`config.mk`:
```
export PLATFORM = asap7
export DESIGN_NAME = axi_ram_read_beat_gen
export DESIGN_NICKNAME = d
export VERILOG_FILES = /design/src/rtl/axi_ram_read_beat_gen.sv
export SDC_FILE = /design/constraint.sdc
export NUM_CORES = 1
export LEC_CHECK = 0
export BUFFER_PORTS_ARGS = -buffer_cell BUFx2_ASAP7_75t_R
export CAP_MARGIN = 20
export CELL_PAD_IN_SITES_DETAIL_PLACEMENT = 1
export CELL_PAD_IN_SITES_GLOBAL_PLACEMENT = 1
export CORE_MARGIN = 1.2
export CORE_UTILIZATION = 39
export CORNER = BC
export DETAILED_ROUTE_END_ITERATION = 12
export HOLD_SLACK_MARGIN = 2.0
export PLACE_DENSITY = 0.8
export SETUP_SLACK_MARGIN = 2.0
export SLEW_MARGIN = 10
export SYNTH_ARGS = -nofsm -noshare
export SYNTH_HDL_FRONTEND = slang
export SYNTH_SLANG_ARGS = --single-unit
```
`constraint.sdc`:
```
# times in ps, capacitances in fF
create_clock -name clk -period 240 [get_ports clk]
set_clock_uncertainty 15 [all_clocks]
set_input_delay 12 -clock clk [delete_from_list [all_inputs] [get_ports clk]]
set_output_delay 12 -clock clk [all_outputs]
set_load 0.5 [all_outputs]
```
`src/rtl/axi_ram_read_beat_gen.sv`:
```
// rtl/axi_ram_read_beat_gen.sv - AXI read-channel beat generator: burst address sequencing, RAM reads, 2-deep beat buffer
// One RAM read per beat is issued only when the buffer is guaranteed room, so backpressure never drops a beat.
module axi_ram_read_beat_gen #(
   parameter int DATA_WIDTH = 64,
   parameter int ADDR_WIDTH = 32,
   parameter int LEN_WIDTH  = 8
) (
   input  logic                  clk,
   input  logic                  rst,
   input  logic [ADDR_WIDTH-1:0] cmd_addr,
   input  logic [LEN_WIDTH-1:0]  cmd_len,
   input  logic [1:0]            cmd_burst,
   input  logic                  cmd_valid,
   output logic                  cmd_ready,
   output logic                  mem_en,
   output logic [ADDR_WIDTH-1:0] mem_addr,
   input  logic [DATA_WIDTH-1:0] mem_rdata,
   output logic [DATA_WIDTH-1:0] u_data,
   output logic                  u_valid,
   output logic                  u_last,
   input  logic                  u_ready
);
   localparam int STEP_SHIFT = $clog2(DATA_WIDTH / 8);
   localparam logic [ADDR_WIDTH-1:0] STEP = ADDR_WIDTH'(DATA_WIDTH / 8);
   localparam logic [1:0] MODE_FIXED = 2'd0;
   localparam logic [1:0] MODE_INCR  = 2'd1;
   localparam logic [1:0] MODE_WRAP  = 2'd2;

   typedef enum logic {IDLE, ISSUE} state_t;

   state_t                state_q, state_d;
   logic [ADDR_WIDTH-1:0] addr_q, addr_d;
   logic [ADDR_WIDTH-1:0] wrap_mask_q, wrap_mask_d;
   logic [1:0]            mode_q, mode_d;
   logic [LEN_WIDTH-1:0]  remaining_q, remaining_d;
   logic                  inflight_q, inflight_d;
   logic                  inflight_last_q, inflight_last_d;
   logic [DATA_WIDTH-1:0] buf_data_q [2];
   logic [DATA_WIDTH-1:0] buf_data_d [2];
   logic                  buf_last_q [2];
   logic                  buf_last_d [2];
   logic                  wr_ptr_q, wr_ptr_d;
   logic                  rd_ptr_q, rd_ptr_d;
   logic [1:0]            count_q, count_d;

   logic                  wrap_legal;
   logic                  pop;
   logic                  issue;
   logic [2:0]            occupancy;
   logic [ADDR_WIDTH-1:0] incr_addr;
   logic [ADDR_WIDTH-1:0] next_addr;

   always_comb begin
      pop       = (count_q != 2'd0) && u_ready;
      // Entries that will be held after this edge if nothing new is issued.
      occupancy = 3'(count_q) + 3'(inflight_q) - 3'(pop);
      issue     = (state_q == ISSUE) && (occupancy < 3'd2) && !rst;
      cmd_ready = (state_q == IDLE) && !rst;

      wrap_legal = (cmd_len == LEN_WIDTH'(1)) || (cmd_len == LEN_WIDTH'(3)) ||
                   (cmd_len == LEN_WIDTH'(7)) || (cmd_len == LEN_WIDTH'(15));

      incr_addr = addr_q + STEP;
      case (mode_q)
         MODE_FIXED: next_addr = addr_q;
         MODE_WRAP:  next_addr = (addr_q & ~wrap_mask_q) | (incr_addr & wrap_mask_q);
         default:    next_addr = incr_addr;
      endcase
   end

   always_comb begin
      state_d         = state_q;
      addr_d          = addr_q;
      wrap_mask_d     = wrap_mask_q;
      mode_d          = mode_q;
      remaining_d     = remaining_q;
      buf_data_d      = buf_data_q;
      buf_last_d      = buf_last_q;
      wr_ptr_d        = wr_ptr_q;
      rd_ptr_d        = rd_ptr_q;
      inflight_d      = issue;
      inflight_last_d = issue && (remaining_q == '0);

      if (cmd_valid && cmd_ready) begin
         addr_d      = cmd_addr;
         remaining_d = cmd_len;
         wrap_mask_d = ((ADDR_WIDTH'(cmd_len) + ADDR_WIDTH'(1)) << STEP_SHIFT) - ADDR_WIDTH'(1);
         state_d     = ISSUE;
         if (cmd_burst == MODE_FIXED)
            mode_d = MODE_FIXED;
         else if (cmd_burst == MODE_WRAP && wrap_legal)
            mode_d = MODE_WRAP;
         else
            mode_d = MODE_INCR;
      end

      if (issue) begin
         remaining_d = remaining_q - LEN_WIDTH'(1);
         addr_d      = next_addr;
         if (remaining_q == '0)
            state_d = IDLE;
      end

      // RAM data is valid the cycle after the read strobe, which is when inflight_q is set.
      if (inflight_q) begin
         buf_data_d[wr_ptr_q] = mem_rdata;
         buf_last_d[wr_ptr_q] = inflight_last_q;
         wr_ptr_d             = !wr_ptr_q;
      end
      if (pop)
         rd_ptr_d = !rd_ptr_q;

      count_d = count_q + 2'(inflight_q) - 2'(pop);
   end

   always_ff @(posedge clk) begin
      if (rst) begin
         state_q         <= IDLE;
         addr_q          <= '0;
         wrap_mask_q     <= '0;
         mode_q          <= MODE_INCR;
         remaining_q     <= '0;
         inflight_q      <= 1'b0;
         inflight_last_q <= 1'b0;
         buf_data_q      <= '{default: '0};
         buf_last_q      <= '{default: 1'b0};
         wr_ptr_q        <= 1'b0;
         rd_ptr_q        <= 1'b0;
         count_q         <= 2'd0;
      end else begin
         state_q         <= state_d;
         addr_q          <= addr_d;
         wrap_mask_q     <= wrap_mask_d;
         mode_q          <= mode_d;
         remaining_q     <= remaining_d;
         inflight_q      <= inflight_d;
         inflight_last_q <= inflight_last_d;
         buf_data_q      <= buf_data_d;
         buf_last_q      <= buf_last_d;
         wr_ptr_q        <= wr_ptr_d;
         rd_ptr_q        <= rd_ptr_d;
         count_q         <= count_d;
      end
   end

   assign mem_en   = issue;
   assign mem_addr = addr_q;
   assign u_valid  = (count_q != 2'd0);
   assign u_data   = buf_data_q[rd_ptr_q];
   assign u_last   = buf_last_q[rd_ptr_q] && u_valid;

endmodule

```
# --- Word level (Yosys, flattened, before mapping) ---
# Index checks and enable logic that the tools add are counted.
word_totals:
  regBits: 211
  in_bits: 110
  out_inout_bits: 100
  word_cells: 83
op_classes:
  n_addsub: 8
  magnitude_cmp: 4
  eq_ne: 7
  mux: 22
  n_bitwise: 7
  n_reduce_logical: 21
ops:
  columns: ["operator", "n"]
  rows:
  - ["64-bit 2-to-1 mux", 4]
  - ["128-bit bitwise mux", 1]
  - ["32-bit bitwise AND", 2]
  - ["64-bit demux with 1-bit select", 1]
  - ["32-bit 2-to-1 mux", 2]
  - ["32-bit one-hot mux with 2 select lines", 1]
  - ["32-bit by 4-bit adder with 32-bit output (second input constant)", 1]
  - ["32-bit NOT", 1]
  - ["32-bit bitwise OR", 1]
  - ["8-bit 2-to-1 mux", 2]
  - ["12-bit by 1-bit subtractor with 13-bit output (second input constant)", 1]
  - ["8-bit by 1-bit adder with 9-bit output (second input constant)", 1]
  - ["1-bit logical AND", 9]
  - ["8-bit by 1-bit == test with 1-bit output (second input constant)", 1]
  - ["8-bit by 2-bit == test with 1-bit output (second input constant)", 1]
  - ["8-bit by 3-bit == test with 1-bit output (second input constant)", 1]
  - ["8-bit by 4-bit == test with 1-bit output (second input constant)", 1]
  - ["8-bit logical NOT", 1]
  - ["8-bit by 1-bit subtractor with 8-bit output (second input constant)", 1]
  - ["1-bit 2-to-1 mux", 7]
  - ["2-bit == test (second input constant)", 2]
  - ["2-bit >= comparator (second input constant)", 2]
  - ["2-bit logical NOT", 2]
  - ["2-bit 2-to-1 mux", 2]
  - ["other kinds (15)", 21]

# --- Logic depth before layout (Yosys ltp) ---
# Gate-level depths: netlist of the first run.
depth:
  depth_word: 8
  mapped_depth: 9
  depth_no_buf: 7

# --- Worst setup path before layout of the first run ---
# Ideal clock, no wire load.
synth_path:
  kind: "register to register"
  from: "register addr_q[4], in the netlist mem_addr[4]"
  to: "register addr_q[27], in the netlist mem_addr[27]"
  t_arrival_ps: 219.8
  required_ps: 215.8
  slack_ps: -3.9
  stages_incl_launch_ff: 7
  path_buffers: 0
  cell_sequence: "DFFHQNx1 OR4x2 OR3x2 OR4x1 OR4x1 OR3x1 AO32x1"
synth_between:
  elab_chain_len: 5
synth_rtl:
  columns: ["element", "line_no", "text"]
  rows:
  - ["start, declared", "32", "logic [ADDR_WIDTH-1:0] addr_q, addr_d;"]
  - ["start signal, assigned", "132", "addr_q <= addr_d;"]
  - ["32-bit by 4-bit adder with 32-bit output (*)", "63", "incr_addr = addr_q + STEP;"]
  - ["32-bit bitwise AND", "66", "MODE_WRAP: next_addr = (addr_q & ~wrap_mask_q) | (incr_addr & wrap_mask_q);"]
  - ["32-bit bitwise OR", "66", null]
  - ["32-bit one-hot mux with 2 select lines (*)", "64", "case (mode_q)"]
  - ["32-bit 2-to-1 mux (*)", "97", "if (issue) begin"]
# Mark *: on every way between the ends. The rest lies on a longest branch, timed or not.
# A chain may end at the register's enable or synchronous reset.

# --- Worst setup path after layout of the first run ---
layout_path:
  from: "register count_q[1]"
  to: "register addr_q[20], in the netlist mem_addr[20]"
layout_between:
  elab_chain_len: 8
  elab_cells_between_ends: 11
  classes_between: "add/sub (2); order compare (1); eq/ne (1); mux (1); reduce/logical (6)"
layout_rtl:
  columns: ["element", "line_no", "text"]
  rows:
  - ["start, declared", "44", "logic [1:0] count_q, count_d;"]
  - ["start signal, assigned", "142", "count_q <= count_d;"]
  - ["branches (longest 2 deep; another with 2-bit by 1-bit adder with 3-bit output)", null, null]
  - ["3-bit by 1-bit subtractor with 3-bit output (*)", "56", "occupancy = 3'(count_q) + 3'(inflight_q) - 3'(pop);"]
  - ["3-bit by 2-bit less-than comparator with 1-bit output (*)", "57", "issue = (state_q == ISSUE) && (occupancy < 3'd2) && !rst;"]
  - ["1-bit logical AND (*) (2 in series)", "57", null]
  - ["2-bit inequality test (no line) or 2-bit nonzero test (tied branches)", null, null]
  - ["2-bit AND reduction (no line)", null, null]
# Mark *: on every way between the ends.

==> results.cfg, run 1 <==
[sta]
slew_violations = 0
finalCritPeriodShare_pct = 107
worst_slew_pin_slew_ps = 163
layout_min_cycle_time_ps = 256
clock.fmax_mhz = 3910
hold_violations = 0
setup_viol = 12
hold_ws_ps = 6.02
rsz0062_at_grt = yes
relSlewSlack_pct = 49.0
setup_slack_ps = -15.8

[global_route]
grt_pass1_vias = 11600
grt_max_degree = 112
grt_overflow = 0
gr-usage-all-layers_pct = 10.4
grt_pass1_wl_um = 5910

[floorplan]
io_pins = 210
coreArea_sq_um = 333
rows = 67
initial_core_util_pct = 40.0
die_area_sq_um = 437
die_w_um = 20.9
die_h_um = 20.9

[layout]
antenna_cells = 0
instances_no_fill = 1997
final_area_sq_um = 204
areaGrowthSynthToFinish_pct = 52.8
nets = 1960
layout-drive-gt1-share_pct = 63.3

[synthesis]
ys_seq_area_share_pct = 40.9
synth_fp_nets = 1163
ys.flop_type = DFFHQNx1
syn_inst = 1053
synth_area_leaders = DFFHQNx1, NAND2x1, OA211x2, OA21x2, BUFx2
synth.top_cell.area_share_pct = 40.9
ys_async_sr_fraction_pct = 0
yosys.area.top_type = DFFHQNx1
syn_area_per_cell_sq_um = 0.127
synth_area_sq_um = 133
ys_warn_count = 1
synth_cell_types = 35
synth-seq-cells = 187

[hold_path]
min_path_type = in2reg
hold_depth = 8

[clock_tree]
htreeDepth = 4
clk_pin_slew_ps = 17
clk_latency_ps = 66
cts_buffers = 17
root_buffer = BUFx4
cts_sinks = 187
max-clock-path-buffers = 2
cts_tree = built

[route]
avgViaCountPerCell = 7.01
routed_wl_um = 5280
dr_wl_m3_um = 2930
dr_total_vias = 14000
antenna_left = 0
dr_wl_m4_um = 452
wl_per_cell_um = 2.64
drt_pre_antenna_iters = 4
initialDrtViolationCount = 273
drc = 0
m2_length_um = 1670

[run]
cap_viol_max_count = 0

[power_and_ir_drop]
powerDensity_nw_per_um2 = 17100
ir_drop_mv = 6.49
finalPower_uw = 3490
leakage_uw = 0.135

[placed_design]
portBuffers = 209
place_hpwl_um = 2220
gp_congestion = 0.549
dp.cells = 1364
placed_area_sq_um = 152

[critical_path]
ff2ff_path_depth = 8
slowest_delay_ps = 43
critPathBufInv = 2
crit_top_cell = AO32x1
cpMaxStageDelayCell = DFFHQNx1
crit_path_start_kind = flop
path_depth = 8
critPathRequiredTime_ps = 287
end_kind = flop
critical_path_class = reg2reg
cp_data_arrival_time_ps = 303
critPathMaxFanout = 45
crit_chain = AO21x1 > AO21x2 > NAND2x2 > BUFx3 > BUFx6f > NOR2x1 > AO32x1 > AO32x1
cp_top_family = compound AO/OA/AOI/OAI gates

[status]
violations = setup timing
status = finished with violations
## synthesized netlist by cell type (all sizes together), types with 2 or more instances
| cell type | number |
|---|---|
| AND2 | 11 |
| AND3 | 15 |
| AND4 | 3 |
| AO21 | 45 |
| AO22 | 2 |
| AO32 | 14 |
| AOI21 | 18 |
| AOI211 | 4 |
| AOI22 | 2 |
| AOI221 | 4 |
| BUF | 83 |
| DFFHQN | 187 |
| INV | 115 |
| NAND2 | 225 |
| NOR2 | 11 |
| NOR3 | 2 |
| OA21 | 83 |
| OA211 | 148 |
| OAI21 | 12 |
| OR2 | 12 |
| OR3 | 23 |
| OR4 | 21 |
| OR5 | 4 |
| XNOR2 | 4 |
## worst min-delay path, cell delays in order
cell     delay, ps
BUFx2           10
BUFx2           12
BUFx2           12
BUFx2           12
BUFx2           12
BUFx2           13
AOI22x1          7
OAI21x1          7
## cell families after synthesis
logic type / after synthesis / synth area share (%)
AND/OR/NAND/NOR: 328 / 22.1
flip-flops: 187 / 40.9
XOR/XNOR: 5 / 0.601
AO/OA/AOI/OAI: 335 / 28.0
buffers and inverters: 198 / 8.42
## where the power goes
| group | internal [uW] | leakage, uW | switching, uW |
|---|---|---|---|
| Sequential | 1330 | 0.0307 | 91.7 |
| Combinational | 582 | 0.0991 | 441 |
| Clock | 527 | 0.00497 | 520 |
## state kept, by name, summed over array words and instances (netlist names)
signal and count:
rd_ptr_q 1, mode_q 2, inflight_last_q 1, wrap_mask_q 8
inflight_q 1, remaining_q 8, mem_addr 32, count_q 2
buf_data_q 128, wr_ptr_q 1, state_q 1, buf_last_q 2
## routing by layer
metal	share of wire, %	global-route usage (%)	vias to the layer above
M4	8.6	2.59	194
M1	-	-	5198
M5	4.4	2.92	0
M2	32	22.3	7620
M6	0	0.0289	0
M3	55	22.6	994
M7	0	0.0649	-
## worst paths after layout
kind	from	slack, ps	endpoint
hold reg to reg	remaining_q[7]	24	inflight_last_q
hold / removal	cmd_addr[17]	6	mem_addr[17]
setup reg to reg	count_q[1]	-16	mem_addr[20]
setup / recovery	count_q[1]	-16	mem_addr[20]
## placed cells by master (no fill, tap or decap), drive strengths merged, types with 4 or more instances in the layout
| cell type | instances |
|---|---|
| OAI21 | 12 |
| OR3 | 23 |
| OR2 | 12 |
| DFFHQN | 187 |
| AOI21 | 18 |
| OA21 | 83 |
| AOI211 | 4 |
| OR4 | 21 |
| NAND2 | 225 |
| OR5 | 4 |
| AND2 | 11 |
| INV | 123 |
| AO21 | 45 |
| AO32 | 14 |
| AOI221 | 4 |
| BUF | 882 |
| NOR2 | 11 |
| AND3 | 15 |
| OA211 | 148 |
| XNOR2 | 4 |
## per-stage QoR
stage               TNS, ps  worst slack [ps]  utilization (%)
finish                -72.6             -15.8             61.2
global route           -161             -13.1             61.2
CTS                       0              2.97             53.9
detailed placement        0              6.00             45.6
global placement          0              8.39             45.6
floorplan             -1.15             -1.15                -
## area by class of cell
type | count | area (sq um)
clock buffer | 21 | 4.18
sequential | 187 | 54.6
clock inverter | 11 | 1.85
inverter | 115 | 5.06
tap | 134 | 3.91
multi-input combinational | 668 | 68.6
fill | 2665 | 129
timing repair buffer | 861 | 65.7
## timing repair
action,4_1_cts,5_1_grt
hold buffers,283,304
gates cloned,1,4
endpoints found under the setup margin,60,54
pin swaps,1,9
endpoints found under the hold margin,183,106
resized for setup,4,31
setup buffers,7,2
(Power assumes the default switching activity.)
==> inputs of run 2 (changes only) <==
- ABC_AREA: unset -> 1
- CORE_UTILIZATION: 39 -> 40
- PLACE_DENSITY: 0.8 -> 0.81
==> results.cfg, run 2 <==
[status]
status = finished with violations
violations = setup timing

[layout]
antenna_cells = 0
final_common_cell = BUFx2
layout.cells.most_common_list = BUFx2, DFFHQNx1, OA21x2
areaGrowthSynthToFinish_pct = 48.0
top_register = buf_data_q
nets = 2077
layout-drive-gt1-share_pct = 58.1
final_area_sq_um = 213
finalCoreUtilization_pct = 60.5
largest_register_ffs = 128

[synthesis]
synth_area_sq_um = 144
ys.flop_type = DFFHQNx1
synth.top_cell.area_share_pct = 37.9
syn_inst = 1183
synth_area_leaders = DFFHQNx1, OA21x2, NAND2x1, NOR2x1, AO21x1
yosys.cell_count.top_type = DFFHQNx1
synthTopCellsByCount = DFFHQNx1, OA21x2, NAND2x1
ys_async_sr_fraction_pct = 0
yosys.area.top_type = DFFHQNx1
synth_cell_types = 26
synth_fp_nets = 1293
ys_seq_area_share_pct = 37.9
ys_warn_count = 1
synth-seq-cells = 187
syn_area_per_cell_sq_um = 0.122

[hold_path]
hold_start = mem_rdata[12]
min_path_type = in2reg
hold_end = buf_data_q[76]
hold_depth = 6

[power_and_ir_drop]
leakage_uw = 0.145
powerDensity_nw_per_um2 = 14800
switchingPower_uw = 876
intPower_uw = 2280
power_frac_seq_pct = 41.4
finalPower_uw = 3150
p_sw_share_pct = 27.8
clock_power_share_pct = 36.0
p_comb_share_pct = 22.5
ir_drop_mv = 6.38

[route]
antenna_left = 0
routed_wl_um = 5490
avgViaCountPerCell = 6.81
dr_total_vias = 14400
initialDrtViolationCount = 193
wl_per_cell_um = 2.59
drc = 0
drt_pre_antenna_iters = 4

[critical_path]
cp_data_arrival_time_ps = 214
critPathBufInv = 3
cp_top_family = buffers and inverters
ff2ff_path_depth = 11
critical_path_class = reg2out
crit_chain = INVx6 > BUFx6f > NOR2x1 > AO21x1 > BUFx2
r2r_setup_slack_ps = 0.5
cpMaxStageDelayCell = DFFHQNx2
end_kind = output pin
critPathMaxFanout = 15
critPathRequiredTime_ps = 213
crit_path_start_kind = flop
reg2reg_to = mem_addr[4]
rr_startpoint = count_q[0]
slowest_delay_ps = 53

[clock_tree]
cts_tree = built
root_buffer = BUFx4
cts_buffers = 17
clk_pin_slew_ps = 15
clk_latency_ps = 67
max-clock-path-buffers = 2
cts_sinks = 187
htreeDepth = 4

[placed_design]
place_hpwl_um = 2470
gp_congestion = 0.542
portBuffers = 209
placed_area_sq_um = 162

[floorplan]
io_pins = 210
die_w_um = 21.4
die_area_sq_um = 457
coreArea_sq_um = 352
die_h_um = 21.4
rows = 69
initial_core_util_pct = 40.9

[sta]
clock.fmax_mhz = 4150
rsz0062_at_grt = yes
tns_ps = -0.972
setup_viol = 1
hold_violations = 0
relSlewSlack_pct = 4.08
hold_ws_ps = 4.23
slew_violations = 0
finalCritPeriodShare_pct = 100
worst_slew_pin_slew_ps = 307
setup_slack_ps = -0.972
layout_min_cycle_time_ps = 241

[global_route]
gr-usage-m4_pct = 2.53
grtUsagem2_pct = 23.7
grt_use_m3_pct = 24.8
busiest_layer = M3
grt_overflow = 0
gr-usage-all-layers_pct = 11.2
grt_max_degree = 146
grt_pass1_wl_um = 6600
grt_pass1_vias = 12600

[run]
cap_viol_max_count = 0
-- run 2: repair_timing --
item	4_1_cts	5_1_grt
endpoints found under the setup margin	72	81
gates resized for setup	9	16
setup buffers	9	11
pin swaps	4	5
hold buffers	308	264
gates cloned	0	1
endpoints found under the hold margin	183	107
-- run 2: cell families after synthesis --
group           count (synthesis)  synth area share [%]
compound gates                400                  29.0
xor+xnor                       10                  1.11
buf+inv                       215                  8.40
flops                         187                  37.9
simple gates                  371                  23.5
-- run 2: metrics by stage --
step                setup slack, ps  instances
global placement               5.29       1493
finish                       -0.972       2118
detailed placement             1.17       1493
global route                  -10.9       2118
CTS                          -0.458       1842
floorplan                      13.6       1183
-- run 2: per-layer routing --
layer / vias to the layer above / wire (um)
M1: 5426 / -
M2: 7886 / 1780
M7: - / 0
M4: 189 / 446
M3: 925 / 3040
M5: 0 / 218
M6: 0 / 0
-- run 2: worst max-delay path by stage --
stage / start / endpoint / slack (ps) / depth (start not counted)
finish: rd_ptr_q / u_data[30] / -1 / 5
global route: rd_ptr_q / u_data[14] / -11 / 5
CTS: count_q[1] / mem_addr[23] / -0.5 / 11
detailed placement: count_q[0] / mem_addr[22] / 1 / 10
global placement: count_q[0] / mem_addr[20] / 5 / 9
floorplan: mem_addr[3] / mem_addr[22] / 14 / 10
-- run 2: layout make-up --
class / count / area, sq um
clock inverters: 7 / 0.948
clock buffers: 25 / 5.25
repair inverters: 1 / 0.0875
inverters: 135 / 6.05
flip-flops and latches: 187 / 54.5
well taps: 138 / 4.02
multi-input cells: 781 / 77.5
fillers: 2852 / 139
repair buffers: 844 / 64.5
-- run 2: power by group through the flow --
stage | Combinational (uW) | Sequential [uW] | Clock, uW
finish | 710 | 1310 | 1140
global route | 734 | 1310 | 1170
detailed placement | 479 | 1340 | 0
floorplan | 340 | 1340 | 0
global placement | 475 | 1340 | 0
CTS | 577 | 1300 | 1130
-- run 2: worst register-to-register path, delay by kind of cell (launching register included) --
family / cells / stage delay (ps)
buffers and inverters: 3 / 60
AND/OR/NAND/NOR: 6 / 82
flip-flops: 1 / 44
AO/OA/AOI/OAI: 2 / 26
==> inputs of run 3 (changes only) <==
- CELL_PAD_IN_SITES_DETAIL_PLACEMENT: 1 -> unset
- CELL_PAD_IN_SITES_GLOBAL_PLACEMENT: 1 -> unset
- CORE_UTILIZATION: 40 -> 57
- PLACE_DENSITY: 0.81 -> 0.85
- clock period: 240 -> 250 ps (I/O delays scaled with it)
==> results.cfg, run 3 (synthesis gave the netlist of run 2 again) <==
[status]
status = completed

[power_and_ir_drop]
clock_power_share_pct = 36.8
leakage_uw = 0.141
switchingPower_uw = 869
powerDensity_nw_per_um2 = 14400
p_sw_share_pct = 28.8
power_frac_seq_pct = 41.6
intPower_uw = 2150
p_comb_share_pct = 21.6
ir_drop_mv = 6.81
finalPower_uw = 3020

[layout]
nets = 2035
layout-drive-gt1-share_pct = 57.2
largest_register_ffs = 128
antenna_cells = 0
final_common_cell = BUFx2
layout.cells.most_common_list = BUFx2, DFFHQNx1, OA21x2
areaGrowthSynthToFinish_pct = 46.2
instances_no_fill = 2054
top_register = buf_data_q

[sta]
relSlewSlack_pct = 1.24
slew_violations = 0
clock.fmax_mhz = 4060
hold_ws_ps = 2.76
finalCritPeriodShare_pct = 98.5
worst_slew_pin_slew_ps = 316
tns_ps = 0
rsz0062_at_grt = yes
layout_min_cycle_time_ps = 246
hold_violations = 0
setup_viol = 0

[floorplan]
die_area_sq_um = 334
die_h_um = 18.3
die_w_um = 18.3
io_pins = 210
coreArea_sq_um = 248
initial_core_util_pct = 58.1
rows = 58

[global_route]
grt_overflow = 0
grt_max_degree = 146
gr-usage-all-layers_pct = 12.9
grt_pass1_vias = 11700
grt_pass1_wl_um = 5770

[route]
avgViaCountPerCell = 6.85
drc = 0
drt_pre_antenna_iters = 5
wl_per_cell_um = 2.18
initialDrtViolationCount = 389
antenna_left = 0
dr_total_vias = 14100
routed_wl_um = 4480

[clock_tree]
root_buffer = BUFx4
cts_buffers = 17
cts_tree = built
clk_latency_ps = 64
htreeDepth = 4
max-clock-path-buffers = 2
cts_sinks = 187
clk_pin_slew_ps = 14

[hold_path]
hold_depth = 8
min_path_type = in2reg

[critical_path]
end_kind = output pin
cp_data_arrival_time_ps = 219
critical_path_class = reg2out
crit_path_start_kind = flop
ff2ff_path_depth = 10
critPathMaxFanout = 34
critPathRequiredTime_ps = 223

[run]
cap_viol_max_count = 0

[placed_design]
place_hpwl_um = 2090
portBuffers = 209
gp_congestion = 0.520
dp.cells = 1456
## run 3: changes by cell type in the layout (fill, tap and decap cells not counted), moves of 3 or more
cell          before  now
BUFx3             40   27
INVx6              4    1
BUFx2            780  759
CKINVDCx6p67       0    3
BUFx12f            5    0
CKINVDCx8          0    3
BUFx6f            20   11
## run 3: worst paths after layout
| check | slack, ps | from | endpoint |
|---|---|---|---|
| setup / recovery | 4 | rd_ptr_q | u_data[38] |
| hold / removal | 3 | cmd_addr[19] | mem_addr[19] |
| setup reg to reg | 6 | count_q[0] | mem_addr[31] |
| hold reg to reg | 26 | remaining_q[7] | inflight_last_q |
## run 3: repair_timing
item | CTS | global route
setup buffers | 4 | 10
endpoints found under the hold margin | 183 | 119
pin swaps | 2 | 2
setup endpoints to repair | 62 | 80
hold buffers | 302 | 248
gates cloned | 2 | 0
resized for setup | 12 | 11
## run 3: final cells by class
class                           count  area (sq um)
Multi-Input combinational cell    781          77.5
Timing Repair Buffer              803          60.9
Sequential cell                   187          54.5
Fill cell                         815          37.4
Inverter                          135          6.04
Clock buffer                       21          4.71
Tap cell                          116          3.38
Clock inverter                     11          3.22
## run 3: per-stage QoR
step | instance area, sq um | setup slack (ps) | utilization, %
2_1_floorplan | 144 | 23.6 | -
3_3_place_gp | 160 | 14.6 | 64.5
3_5_place_dp | 160 | 6.55 | 64.5
4_1_cts | 191 | -3.44 | 77.1
5_1_grt | 210 | -0.418 | 84.9
6_report | 210 | 3.85 | 84.9
## run 3: power groups by stage
stage,logic [uW],registers [uW],clock network (uW)
after floorplan,326,1280,0
after global placement,437,1290,0
after detailed placement,441,1290,0
after CTS,534,1250,1100
after global routing,674,1260,1140
final,651,1260,1110
## run 3: metal layers
| metal | wire, um | up-vias | GRT usage (%) |
|---|---|---|---|
| M1 | - | 5341 | - |
| M2 | 1360 | 7403 | 27.7 |
| M3 | 2470 | 1164 | 28.0 |
| M4 | 503 | 153 | 3.71 |
| M5 | 154 | 0 | 3.04 |
| M6 | 0 | 0 | 0 |
| M7 | 0 | - | 0 |
## run 3: worst max-delay path: stages (launching register included)
cell and delay, ps:
DFFHQNx2 52, INVx4 13, BUFx10 23, NOR2x1 15, AO21x1 19, BUFx2 15
